## src/rtl/eth_mdio_phy.sv

```systemverilog
// Clause 22 MDIO responder (PHY side): decodes MDC-clocked frames and serves a small register file.
// Read data drives from the second turnaround bit; writes commit on the last data bit; no backpressure.
module eth_mdio_phy #(
    parameter logic [4:0]  PHY_ADDR     = 5'd1,
    parameter int          PREAMBLE_MIN = 32,
    parameter logic [15:0] PHY_ID1      = 16'h0007,
    parameter logic [15:0] PHY_ID2      = 16'hC0F1,
    parameter logic [15:0] STATUS_VAL   = 16'h782D
) (
    input  logic        Clk,
    input  logic        Rstn,
    input  logic        MDIO_In,
    output logic        MDIO_Out,
    output logic        MDIO_Oe,
    output logic        Wr_Strobe,
    output logic [4:0]  Wr_Addr,
    output logic [15:0] Wr_Data,
    output logic        Frame_Err
);

    localparam logic [5:0]  LP_PRE_MIN  = 6'(PREAMBLE_MIN);
    localparam logic [15:0] LP_REG0_RST = 16'h3100;
    localparam logic [15:0] LP_REG4_RST = 16'h01E1;

    typedef enum logic [3:0] {
        S_IDLE, S_ST, S_OP, S_PHYAD, S_REGAD, S_TA, S_RDATA, S_WDATA, S_SKIP
    } state_t;

    state_t      r_state, w_state_nxt;
    logic [5:0]  r_pre, w_pre_nxt;
    logic [4:0]  r_cnt, w_cnt_nxt;
    logic        r_op_msb, w_op_msb_nxt;
    logic        r_is_rd, w_is_rd_nxt;
    logic        r_ta1, w_ta1_nxt;
    logic [4:0]  r_phyad, w_phyad_nxt;
    logic [4:0]  r_regad, w_regad_nxt;
    logic [15:0] r_shift, w_shift_nxt;
    logic        r_out, w_out_nxt;
    logic        r_oe, w_oe_nxt;
    logic        r_ferr, w_ferr_nxt;
    logic        r_wr_stb;
    logic [4:0]  r_wr_addr;
    logic [15:0] r_wr_data;
    logic [15:0] r_reg0;
    logic [15:0] r_rw [4];
    logic        w_writable;
    logic        w_commit;
    logic [15:0] w_wdata;
    logic [15:0] w_rd_data;

    assign MDIO_Out  = r_out;
    assign MDIO_Oe   = r_oe;
    assign Wr_Strobe = r_wr_stb;
    assign Wr_Addr   = r_wr_addr;
    assign Wr_Data   = r_wr_data;
    assign Frame_Err = r_ferr;

    always_comb begin
        w_rd_data = 16'h0000;
        case (r_regad)
            5'd0:                   w_rd_data = r_reg0;
            5'd1:                   w_rd_data = STATUS_VAL;
            5'd2:                   w_rd_data = PHY_ID1;
            5'd3:                   w_rd_data = PHY_ID2;
            5'd4, 5'd5, 5'd6, 5'd7: w_rd_data = r_rw[r_regad[1:0]];
            default:                w_rd_data = 16'h0000;
        endcase
    end

    always_comb begin
        w_writable = (r_regad == 5'd0) || (r_regad[4:2] == 3'b001);
        w_wdata    = {r_shift[14:0], MDIO_In};
        w_commit   = (r_state == S_WDATA) && (r_cnt == 5'd15) && w_writable;
    end

    always_comb begin
        w_state_nxt  = r_state;
        w_pre_nxt    = r_pre;
        w_cnt_nxt    = r_cnt;
        w_op_msb_nxt = r_op_msb;
        w_is_rd_nxt  = r_is_rd;
        w_ta1_nxt    = r_ta1;
        w_phyad_nxt  = r_phyad;
        w_regad_nxt  = r_regad;
        w_shift_nxt  = r_shift;
        w_out_nxt    = 1'b1;
        w_oe_nxt     = 1'b0;
        w_ferr_nxt   = 1'b0;
        case (r_state)
            S_IDLE: begin
                if (MDIO_In) begin
                    w_pre_nxt = (r_pre == 6'd63) ? 6'd63 : r_pre + 6'd1;
                end else begin
                    w_pre_nxt = 6'd0;
                    if (r_pre >= LP_PRE_MIN) w_state_nxt = S_ST;
                end
            end
            S_ST: begin
                if (MDIO_In) begin
                    w_state_nxt = S_OP;
                    w_cnt_nxt   = 5'd0;
                end else begin
                    w_ferr_nxt  = 1'b1;
                    w_state_nxt = S_IDLE;
                end
            end
            S_OP: begin
                if (r_cnt == 5'd0) begin
                    w_op_msb_nxt = MDIO_In;
                    w_cnt_nxt    = 5'd1;
                end else if (r_op_msb != MDIO_In) begin
                    w_is_rd_nxt = r_op_msb;
                    w_state_nxt = S_PHYAD;
                    w_cnt_nxt   = 5'd0;
                end else begin
                    w_ferr_nxt  = 1'b1;
                    w_state_nxt = S_IDLE;
                end
            end
            S_PHYAD: begin
                w_phyad_nxt = {r_phyad[3:0], MDIO_In};
                w_cnt_nxt   = (r_cnt == 5'd4) ? 5'd0 : r_cnt + 5'd1;
                if (r_cnt == 5'd4) w_state_nxt = S_REGAD;
            end
            S_REGAD: begin
                w_regad_nxt = {r_regad[3:0], MDIO_In};
                w_cnt_nxt   = r_cnt + 5'd1;
                if (r_cnt == 5'd4) begin
                    // Foreign frames are swallowed bit for bit so the next preamble lines up
                    if (r_phyad == PHY_ADDR) begin
                        w_state_nxt = S_TA;
                        w_cnt_nxt   = 5'd0;
                    end else begin
                        w_state_nxt = S_SKIP;
                        w_cnt_nxt   = 5'd17;
                    end
                end
            end
            S_TA: begin
                if (r_is_rd) begin
                    w_oe_nxt    = 1'b1;
                    w_out_nxt   = 1'b0;
                    w_shift_nxt = w_rd_data;
                    w_state_nxt = S_RDATA;
                    w_cnt_nxt   = 5'd0;
                end else if (r_cnt == 5'd0) begin
                    w_ta1_nxt = MDIO_In;
                    w_cnt_nxt = 5'd1;
                end else if (r_ta1 && !MDIO_In) begin
                    w_state_nxt = S_WDATA;
                    w_cnt_nxt   = 5'd0;
                end else begin
                    w_ferr_nxt  = 1'b1;
                    w_state_nxt = S_SKIP;
                    w_cnt_nxt   = 5'd15;
                end
            end
            S_RDATA: begin
                if (r_cnt == 5'd16) begin
                    w_state_nxt = S_IDLE;
                end else begin
                    w_oe_nxt    = 1'b1;
                    w_out_nxt   = r_shift[15];
                    w_shift_nxt = {r_shift[14:0], 1'b0};
                    w_cnt_nxt   = r_cnt + 5'd1;
                end
            end
            S_WDATA: begin
                w_shift_nxt = w_wdata;
                w_cnt_nxt   = r_cnt + 5'd1;
                if (r_cnt == 5'd15) w_state_nxt = S_IDLE;
            end
            S_SKIP: begin
                if (r_cnt == 5'd0) w_state_nxt = S_IDLE;
                else               w_cnt_nxt   = r_cnt - 5'd1;
            end
            default: w_state_nxt = S_IDLE;
        endcase
    end

    always_ff @(posedge Clk) begin
        if (!Rstn) r_state <= S_IDLE;
        else       r_state <= w_state_nxt;
    end

    always_ff @(posedge Clk) begin
        if (!Rstn) begin
            r_pre     <= 6'd0;
            r_cnt     <= 5'd0;
            r_op_msb  <= 1'b0;
            r_is_rd   <= 1'b0;
            r_ta1     <= 1'b0;
            r_phyad   <= 5'd0;
            r_regad   <= 5'd0;
            r_shift   <= 16'd0;
            r_out     <= 1'b1;
            r_oe      <= 1'b0;
            r_ferr    <= 1'b0;
            r_wr_stb  <= 1'b0;
            r_wr_addr <= 5'd0;
            r_wr_data <= 16'd0;
        end else begin
            r_pre    <= w_pre_nxt;
            r_cnt    <= w_cnt_nxt;
            r_op_msb <= w_op_msb_nxt;
            r_is_rd  <= w_is_rd_nxt;
            r_ta1    <= w_ta1_nxt;
            r_phyad  <= w_phyad_nxt;
            r_regad  <= w_regad_nxt;
            r_shift  <= w_shift_nxt;
            r_out    <= w_out_nxt;
            r_oe     <= w_oe_nxt;
            r_ferr   <= w_ferr_nxt;
            r_wr_stb <= w_commit;
            if (w_commit) begin
                r_wr_addr <= r_regad;
                r_wr_data <= w_wdata;
            end
        end
    end

    // Control bit 15 is a soft reset: it restores the R/W registers and never reads back as 1
    always_ff @(posedge Clk) begin
        if (!Rstn || (w_commit && (r_regad == 5'd0) && w_wdata[15])) begin
            r_reg0  <= LP_REG0_RST;
            r_rw[0] <= LP_REG4_RST;
            r_rw[1] <= 16'd0;
            r_rw[2] <= 16'd0;
            r_rw[3] <= 16'd0;
        end else if (w_commit) begin
            if (r_regad == 5'd0) r_reg0 <= w_wdata;
            else                 r_rw[r_regad[1:0]] <= w_wdata;
        end
    end

endmodule

```

## config.mk

```make
export PLATFORM = asap7
export DESIGN_NAME = eth_mdio_phy
export DESIGN_NICKNAME = d
export VERILOG_FILES = /design/src/rtl/eth_mdio_phy.sv
export SDC_FILE = /design/constraint.sdc
export NUM_CORES = 1
export LEC_CHECK = 0
export ABC_CLOCK_PERIOD_IN_PS = 231
export BUFFER_PORTS_ARGS = -buffer_cell BUFx2_ASAP7_75t_R
export CORE_MARGIN = 1
export CORE_UTILIZATION = 39
export CORNER = BC
export CTS_BUF_LIST = BUFx4_ASAP7_75t_R
export CTS_CLUSTER_DIAMETER = 30
export DETAILED_ROUTE_END_ITERATION = 8
export PLACE_DENSITY = 0.57
export REMOVE_ABC_BUFFERS = 1
export SYNTH_ARGS = -nofsm -noshare
export SYNTH_HDL_FRONTEND = slang
export SYNTH_SLANG_ARGS = --single-unit
```

## constraint.sdc

```tcl
# times in ps, capacitances in fF
create_clock -name Clk -period 231 [get_ports Clk]
set_input_delay 34.65 -clock Clk [delete_from_list [all_inputs] [get_ports Clk]]
set_output_delay 34.65 -clock Clk [all_outputs]
set_load 10 [all_outputs]
```

## After elaboration in Yosys (flattened, before gate mapping)

Memory sizes are Yosys's and may differ from the RTL's. A register that Yosys moved wholly into a read port is not among the register bits.
Cells that the tools add are included.

| word-level totals | value |
|---|---|
| register bits after elaboration | 85 |
| memory bits (writable) | 64 |
| input port bits | 3 |
| logic and storage cells | 139 |
| memories | 1 |

Memory list:

| memory | depth | bits a word | read ports | clocked after Yosys merged registers in | wr ports | RTL line | RTL |
|---|---|---|---|---|---|---|---|
| r_rw | 4 | 16 | 1 | 1 | 4 | 45 | `logic [15:0] r_rw [4];` |

| cells by class | value |
|---|---|
| add/subtract/negate cells | 3 |
| magnitude comparators | 1 |
| equality and inequality tests | 36 |
| multiplexer cells | 57 |
| bitwise operators | 2 |
| reduce and logical (&&, ||, !) cells | 23 |

Operators by type and width:

| kind | count |
|---|---|
| 16-bit case mux with 5 select lines | 1 |
| 4-bit two-way mux | 15 |
| 16-bit two-way mux | 3 |
| 16-bit case mux with 3 select lines | 1 |
| 5-bit two-way mux | 8 |
| 5-bit case mux with 8 select lines | 1 |
| 4-bit case mux with 9 select lines | 1 |
| 5-bit by 3-bit equality test with 1-bit output, second input constant | 5 |
| 2-bit inequality test, second input constant | 11 |
| 1-bit two-way mux | 17 |
| 4-bit by 3-bit equality test with 1-bit output, second input constant | 4 |
| 16-bit OR reduction | 1 |
| 6-bit two-way mux | 2 |
| 5-bit by 1-bit equality test with 1-bit output, second input constant | 2 |
| 5-bit by 2-bit equality test with 1-bit output, second input constant | 2 |
| 5-bit zero test | 2 |
| 2-bit two-way mux | 5 |
| 3-bit AND reduction | 3 |
| 9-bit AND reduction | 1 |
| 4-bit by 2-bit equality test with 1-bit output, second input constant | 2 |
| 8-bit nonzero test | 1 |
| 6-bit by 1-bit adder with 6-bit output, second input constant | 1 |
| 6-bit equality test, second input constant | 1 |
| 6-bit greater-or-equal comparator, second input constant | 1 |
| other kinds (21) | 31 |

## Longest topological paths before layout

Gate-level depths: netlist (run 1).

| depth | value |
|---|---|
| word-level depth | 10 |
| mapped depth | 11 |
| depth with buffers taken out | 6 |

## Worst setup path before layout (run 1)

OpenSTA, ideal clock, no wires.

| timing path | value |
|---|---|
| path kind | reg2reg |
| from | register r_state[3] |
| to | register r_reg0[10] |
| setup time | 10.1 ps |
| data arrival time | 232.7 ps |
| slack | -11.8 ps |
| cell stages (with the launch flop) | 9 |
| path buffers | 3 |
| period minus slack after synthesis | 242.8 ps |
| cells stage by stage | DFFHQNx1 > INVx1 > OR3x1 > BUFx2 > OR5x1 > BUFx3 > OA21x2 > BUFx2 > OA211x2 |

| on the way | value |
|---|---|
| word-level cells in the longest chain between the ends | 6 |
| elaborated cells on any way between the ends | 7 |

Ends and longest elaborated chain:

| element | RTL line | RTL |
|---|---|---|
| start, declared | 29 | `state_t r_state, w_state_nxt;` |
| start signal, assigned | 183 | `else r_state <= w_state_nxt;` |
| 4-bit by 3-bit equality test with 1-bit output * | 73 | `w_commit = (r_state == S_WDATA) && (r_cnt == 5'd15) && w_writable;` |
| 1-bit logical AND * (2 in a row) | 73 |  |
| 1-bit logical AND (2 in a row) | 224 | `if (!Rstn \|\| (w_commit && (r_regad == 5'd0) && w_wdata[15])) begin` |
| 1-bit logical OR | 224 |  |
| end signal, assigned | 231 | `if (r_regad == 5'd0) r_reg0 <= w_wdata;` |
| end, declared | 44 | `logic [15:0] r_reg0;` |

Mark *: on every way between the ends. The rest lies on a longest branch, timed or not.
A chain may end at the register's enable or synchronous reset.

==> qor.csv, run 1 <==
metric,value,unit
CTS tree,built,
Root Buffer,BUFx4,
WP data required,275,ps
max-cap check violation count,0,
XOR/XNOR Fraction of Synth Area,0.00293,
initial drt markers,195,
Final Hold Fails,0,
Power Internal,1.78,mW
DIE HEIGHT,18.7,microns
PwrDens,24000,nW/um^2
CP Max Fanout,11,
Initial Util,0.398,
utilization after layout,0.433,
vias,7641,
Sw Share,0.379,
Reg2Reg Depth,7,
synthesized area per cell,0.131,sq um
vias per cell,7.58,
Post-Syn Area,109,sq um
Setup Slack @ Placement,0.446,ps
Pre-antenna DRT Iters,4,
Routed Antenna Nets,0,
die footprint,351,sq um
Final min period,227,ps
Post-Layout Inst Area,119,sq um
crit-path cells,OR4x2 > NOR2x1 > OA211x2 > NAND3x1 > OR3x1 > BUFx4f > OAI22x1,
Diodes inserted,0,
area share of the largest cell type after synthesis,0.403,
clk slew on worst S/H paths,21,ps
logic gate share of total power,0.376,
setup ws final,4.35,ps
adder-cell share of the synthesized area,0,
GR Util All Layers,0.0848,
Crit. End Element,flip-flop,
Finish-stage setup viols,0,
Flop pwr share,0.395,
I/O pins,28,
fraction of registers with async set/reset,0,
Worst slew margin,0.743,
Yosys reg bits,151,
post-synthesis simple-gate area fraction,0.198,
RSZ-0062 raised after global routing,no,
Setup TNS Final,0,ps
hpwl dp,1.60,mm
"Top FF cell, synth",DFFHQNx1,
vias in the first global route,6975,
total gr overflow,0,
max-slew violations,0,
largest family of logic cells by synthesized area,compound AO/OA/AOI/OAI gates,
kind of critical path,flip-flop to flip-flop,
share of layout cells above drive strength 1,0.342,
post-synthesis compound-gate area fraction,0.295,
GPL Wtd Cong,0.555,
maximum number of pins on one net before global-route repair,39,
Hold Path Cell Cnt,2,
ranking of synthesized cells by area,"DFFHQNx1 40%, OA211x2 9.3%, NAND2x1 7.1%, OAI22x1 4.8%, OAI21x1 4.6%",
die width,18.7,microns
first-pass GRT wire length,3.73,mm
Synth Instances,837,
post-synth top area cell,DFFHQNx1,
Worst Path Arrival,271,ps
net switching power,1.08,mW
worst-case clock buffer depth,2,
Routed WL,2.39,mm
"Seq/Total Area, Yosys",0.403,
fmax,4410,MHz
worst skew pair latency,58,ps
Yosys warning count,1,
clk_skew,4.77,ps
critical path's slowest cell,DFFHQNx1,
final worst-path cycle share,0.981,
dpl cell area,115,sq um
DRC violations left,0,
Worst Hold Class,primary input to flip-flop,
VDD IR max,8710,uV
Pleak,80.8,nW
"Distinct cells, synth",38,
H-tree lvl count,4,
Area growth syn-to-layout,8.86,%
crit path launch type,flip-flop,
number of CTS-inserted buffers,17,
Sinks on Clock Net,151,
Routed WL per cell,2.38,microns
Worst path max stage delay,46,ps
reg2reg setup slack,4,ps
IO buf count,27,
clock power share,0.229,
Layout Nets,876,
FP Rows,61,
actual slew at the worst max-slew pin,82.4,ps
outcome,"complete, no violations",
Core Box Area,275,sq um
[registers in the layout, summed over array words and instances, names as in the netlist, named ones only]
| name | cells |
|---|---|
| Wr_Strobe | 1 |
| r_state | 4 |
| MDIO_Out | 1 |
| r_reg0 | 16 |
| MDIO_Oe | 1 |
| r_op_msb | 1 |
| r_is_rd | 1 |
| r_cnt | 5 |
| r_phyad | 5 |
| r_ta1 | 1 |
| r_rw | 64 |
| Wr_Addr | 5 |
| Frame_Err | 1 |
| r_pre | 6 |
| Wr_Data | 16 |
| r_regad | 5 |
| r_shift | 16 |
[kinds of logic after synthesis]
family | after synthesis
xor gates and xnor gates | 2
DFF | 151
and+or+nand+nor | 238
buffers and inverters | 175
AOI/OAI and AO/OA | 271
[power by group through the flow]
| stage | Sequential (mW) | Clock, mW | Combinational (mW) |
|---|---|---|---|
| detailed placement | 1.17 | 0 | 1.07 |
| floorplan | 1.25 | 0 | 0.689 |
| CTS | 1.13 | 0.665 | 1.07 |
| global route | 1.13 | 0.691 | 1.12 |
| finish | 1.13 | 0.655 | 1.07 |
| global placement | 1.17 | 0 | 1.07 |
[cells in the final DEF, fill, tap and decap left out, types with 21 or more instances in the layout]
cell,instances
NAND2x1,89
BUFx3,58
BUFx2,28
OR2x2,21
OA211x2,87
OA21x2,29
DFFHQNx1,151
OR3x1,38
AND3x1,21
INVx1,92
OAI22x1,36
OAI21x1,43
AND2x2,23
AO21x1,37
[layout make-up]
cell class,count,area (sq um)
Clock buffer,17,1.74
Clock inverter,15,2.32
Fill cell,1397,156
Inverter,93,4.08
Multi-Input combinational cell,511,54.4
Sequential cell,151,44.0
Tap cell,122,3.56
Timing Repair Buffer,99,8.98
[repair_timing]
action,CTS,global route
hold buffers,1,0
cloned,0,0
endpoints found under the setup margin,2,22
endpoints found under the hold margin,2,0
setup buffers,0,2
gates resized for setup,2,2
pin swaps,0,3
[worst paths after layout]
check,start,to
setup / recovery,r_cnt[0]$_SDFFE_PN0P_,r_rw[2][8]$_SDFFCE_PN0P_
hold / removal,MDIO_In,r_reg0[0]$_SDFFE_PP0P_
setup reg to reg,r_cnt[0]$_SDFFE_PN0P_,r_rw[2][8]$_SDFFCE_PN0P_
hold reg to reg,r_rw[3][4]$_DFFE_PP_,r_rw[3][4]$_DFFE_PP_
[synth_stat cells, types with 2 or more instances]
master    number
AOI22x1        6
NAND2x1       89
BUFx6f         8
AND4x1         5
OA211x2       87
AND2x2        23
OR5x1          4
NAND3x1        3
BUFx3         12
INVx1         93
AND5x1         2
AO21x1        37
OR2x2         21
XOR2x2         2
DFFHQNx1     151
BUFx4f         3
OAI22x1       36
AND3x1        22
OR4x1          7
AOI21x1        5
AO221x1       14
OAI21x1       43
AOI221x1       3
NOR3x1         2
OA21x2        29
AO32x1         5
BUFx2         58
NOR2x1        20
OR3x1         38
[worst max-delay path: cells and delay by family, from the launching register on]
kind	cells	cell delay, ps
AND/OR/NAND/NOR	4	93
AO/OA/AOI/OAI	2	44
buffers and inverters	1	23
flip-flops	1	46
[through the flow]
step           power, mW  hold WS (ps)  instances
2_1_floorplan       1.93          33.4        755
3_3_place_gp        2.24          34.6        973
3_5_place_dp        2.24          34.6        973
4_1_cts             2.86          4.00       1006
5_1_grt             2.94          3.18       1008
6_report            2.86          6.23       1008
[metal layers]
| metal | global-route usage | wire length [microns] | share of wire |
|---|---|---|---|
| M2 | 0.201 | 1010 | 0.42 |
| M3 | 0.177 | 1200 | 0.50 |
| M4 | 0.0199 | 156 | 0.065 |
| M5 | 0.0130 | 26 | 0.011 |
| M6 | 0 | 0 | 0 |
| M7 | 0 | 0 | 0 |
Note: power is estimated with default switching activity, not from simulation.
==> run 2: changes to the inputs <==
--- a/config.mk
+++ b/config.mk
@@ -5,7 +5,7 @@
 export SDC_FILE = /design/constraint.sdc
 export NUM_CORES = 1
 export LEC_CHECK = 0
-export ABC_CLOCK_PERIOD_IN_PS = 231
+export ABC_CLOCK_PERIOD_IN_PS = 210
 export BUFFER_PORTS_ARGS = -buffer_cell BUFx2_ASAP7_75t_R
 export CORE_MARGIN = 1
 export CORE_UTILIZATION = 39
@@ -13,7 +13,7 @@
 export CTS_BUF_LIST = BUFx4_ASAP7_75t_R
 export CTS_CLUSTER_DIAMETER = 30
 export DETAILED_ROUTE_END_ITERATION = 8
-export PLACE_DENSITY = 0.57
+export PLACE_DENSITY = 0.55
 export REMOVE_ABC_BUFFERS = 1
 export SYNTH_ARGS = -nofsm -noshare
 export SYNTH_HDL_FRONTEND = slang
==> constraint.sdc (replaced) <==
# times in ps, capacitances in fF
create_clock -name Clk -period 210 [get_ports Clk]
set_input_delay 31.5 -clock Clk [delete_from_list [all_inputs] [get_ports Clk]]
set_output_delay 31.5 -clock Clk [all_outputs]
set_load 10 [all_outputs]
==> run 2 against run 1 <==
Sequential share of layout area down 1.8 points. Count of clock-buffer cells in the layout unchanged. Power up 16%. Sequential cell count unchanged. Combinational power up 29%. The flow now finishes with violations (setup timing). Setup slack worse by 13 ps. Via count up 4.0%. Final cell count up 5.8%.
==> qor.csv, run 2 (same netlist as run 1, synthesis figures left out) <==
metric,value,unit
H-tree lvl count,4,
PnR Total Power,3.31,mW
M4 wire length,170,microns
Worst slew margin,0.767,
Routed WL,2.51,mm
Finish-stage setup viols,42,
DR WL M3,1.35,mm
Diodes inserted,0,
FP Rows,61,
total gr overflow,0,
number of CTS-inserted buffers,17,
CP Max Fanout,7,
DRT M2 WL,969,microns
Fin Hold WS,14.3,ps
Hold Path Cell Cnt,4,
max-cap check violation count,0,
Largest register FFs,64,
share of layout cells above drive strength 1,0.393,
GR Util All Layers,0.0886,
hpwl dp,1.74,mm
vias,7946,
Post-Layout Inst Area,125,sq um
PwrDens,26400,nW/um^2
actual slew at the worst max-slew pin,74.4,ps
Worst Path Arrival,263,ps
Buf/Inv on CP,1,
Largest Register,r_rw,
critical path's slowest cell,DFFHQNx1,
max-slew violations,0,
Initial Util,0.398,
logic gate share of total power,0.419,
Setup TNS Final,-172,ps
total placed cells including tap cells,1014,
worst-case clock buffer depth,2,
Final min period,219,ps
Final Hold Fails,0,
CTS tree,built,
Pleak,90.0,nW
DRC violations left,0,
fmax,4570,MHz
die width,18.7,microns
VDD IR max,8030,uV
Root Buffer,BUFx4,
clock power share,0.207,
dpl cell area,119,sq um
net switching power,1.21,mW
clk_skew,4.95,ps
initial drt markers,232,
Crit. End Element,flip-flop,
Power Internal,2.09,mW
IO buf count,27,
Crit path max-delay family,simple AND/OR/NAND/NOR gates,
crit path launch type,flip-flop,
I/O pins,28,
clk slew on worst S/H paths,20,ps
Worst Hold Class,primary input to flip-flop,
# fillers,1385,
final worst-path cycle share,1.04,
Flop pwr share,0.375,
first-pass GRT wire length,3.90,mm
Core Box Area,275,sq um
Pre-antenna DRT Iters,3,
failing checks,setup timing,
outcome,finished with violations,
setup ws final,-8.67,ps
Area growth syn-to-layout,14.6,%
Finished Layout Cells,1066,
Reg2Reg Depth,7,
Stages on worst setup path,7,
"commonest cells after routing, fill and taps aside","151 x DFFHQNx1, 99 x BUFx3, 89 x INVx1, 89 x NAND2x1, 87 x OA211x2",
RSZ-0062 raised after global routing,yes,
Worst path max stage delay,41,ps
Routed WL per cell,2.36,microns
WP data required,254,ps
crit-path cells,OR4x2 > NOR2x1 > OA211x2 > NAND3x2 > OR3x2 > BUFx6f > OAI22x1,
worst skew pair latency,58,ps
Layout Nets,934,
Sw Share,0.367,
GPL Wtd Cong,0.557,
maximum number of pins on one net before global-route repair,40,
vias in the first global route,7418,
Routed Antenna Nets,0,
DIE HEIGHT,18.7,microns
die footprint,351,sq um
kind of critical path,flip-flop to flip-flop,
vias per cell,7.45,
Sinks on Clock Net,151,
"most common cell after layout, fill and taps aside",DFFHQNx1,
[run 2: through the flow]
step                      utilization  setup slack, ps
after detailed placement        0.432            -9.18
after floorplan                     -             -143
final                           0.456            -8.67
after global placement          0.432            -6.66
after CTS                       0.451            -5.22
after global routing            0.456            -11.0
[run 2: power groups by stage]
stage               sequential [mW]  combinational [mW]  clock (mW)
global route                   1.24                1.43       0.722
detailed placement             1.28                1.30           0
CTS                            1.24                1.33       0.690
finish                         1.24                1.38       0.683
floorplan                      1.37               0.758           0
global placement               1.28                1.29           0
[run 2: repair_timing]
action                     CTS  global route
setup buffers                5            11
resized for setup           20            11
setup endpoints to repair   60            93
pin swaps                    8            16
hold buffers                 0             0
gates cloned                 3             1
[run 2: path summary, 6_finish.rpt]
check | start | to | slack (ps)
worst min-delay path | MDIO_In | r_rw[0][0]$_SDFFCE_PN1P_ | 14
worst max register to register | r_cnt[0]$_SDFFE_PN0P_ | r_rw[2][8]$_SDFFCE_PN0P_ | -9
worst max-delay path | r_cnt[0]$_SDFFE_PN0P_ | r_rw[2][8]$_SDFFCE_PN0P_ | -9
worst min register to register | r_rw[3][8]$_DFFE_PP_ | r_rw[3][8]$_DFFE_PP_ | 35
[run 2: worst register-to-register path, stage by stage, from the launching register on]
cell,delay (ps)
DFFHQNx1,41
OR4x2,39
NOR2x1,13
OA211x2,33
NAND3x2,12
OR3x2,34
BUFx6f,20
OAI22x1,14
[run 2: layout make-up]
class,count,area (sq um),share of cell area
inverters,93,4.13,0.0329
clock buffers,17,1.74,0.0138
multi-input cells,511,54.9,0.438
flip-flops and latches,151,44.0,0.351
well taps,122,3.56,0.0284
clock inverters,15,1.91,0.0152
repair buffers,157,15.1,0.120
[run 2: per-layer routing]
metal / GRT usage / part of all wire
M7: 0 / 0
M6: 0 / 0
M5: 0.0123 / 0.0084
M4: 0.0213 / 0.068
M3: 0.197 / 0.54
M2: 0.196 / 0.39
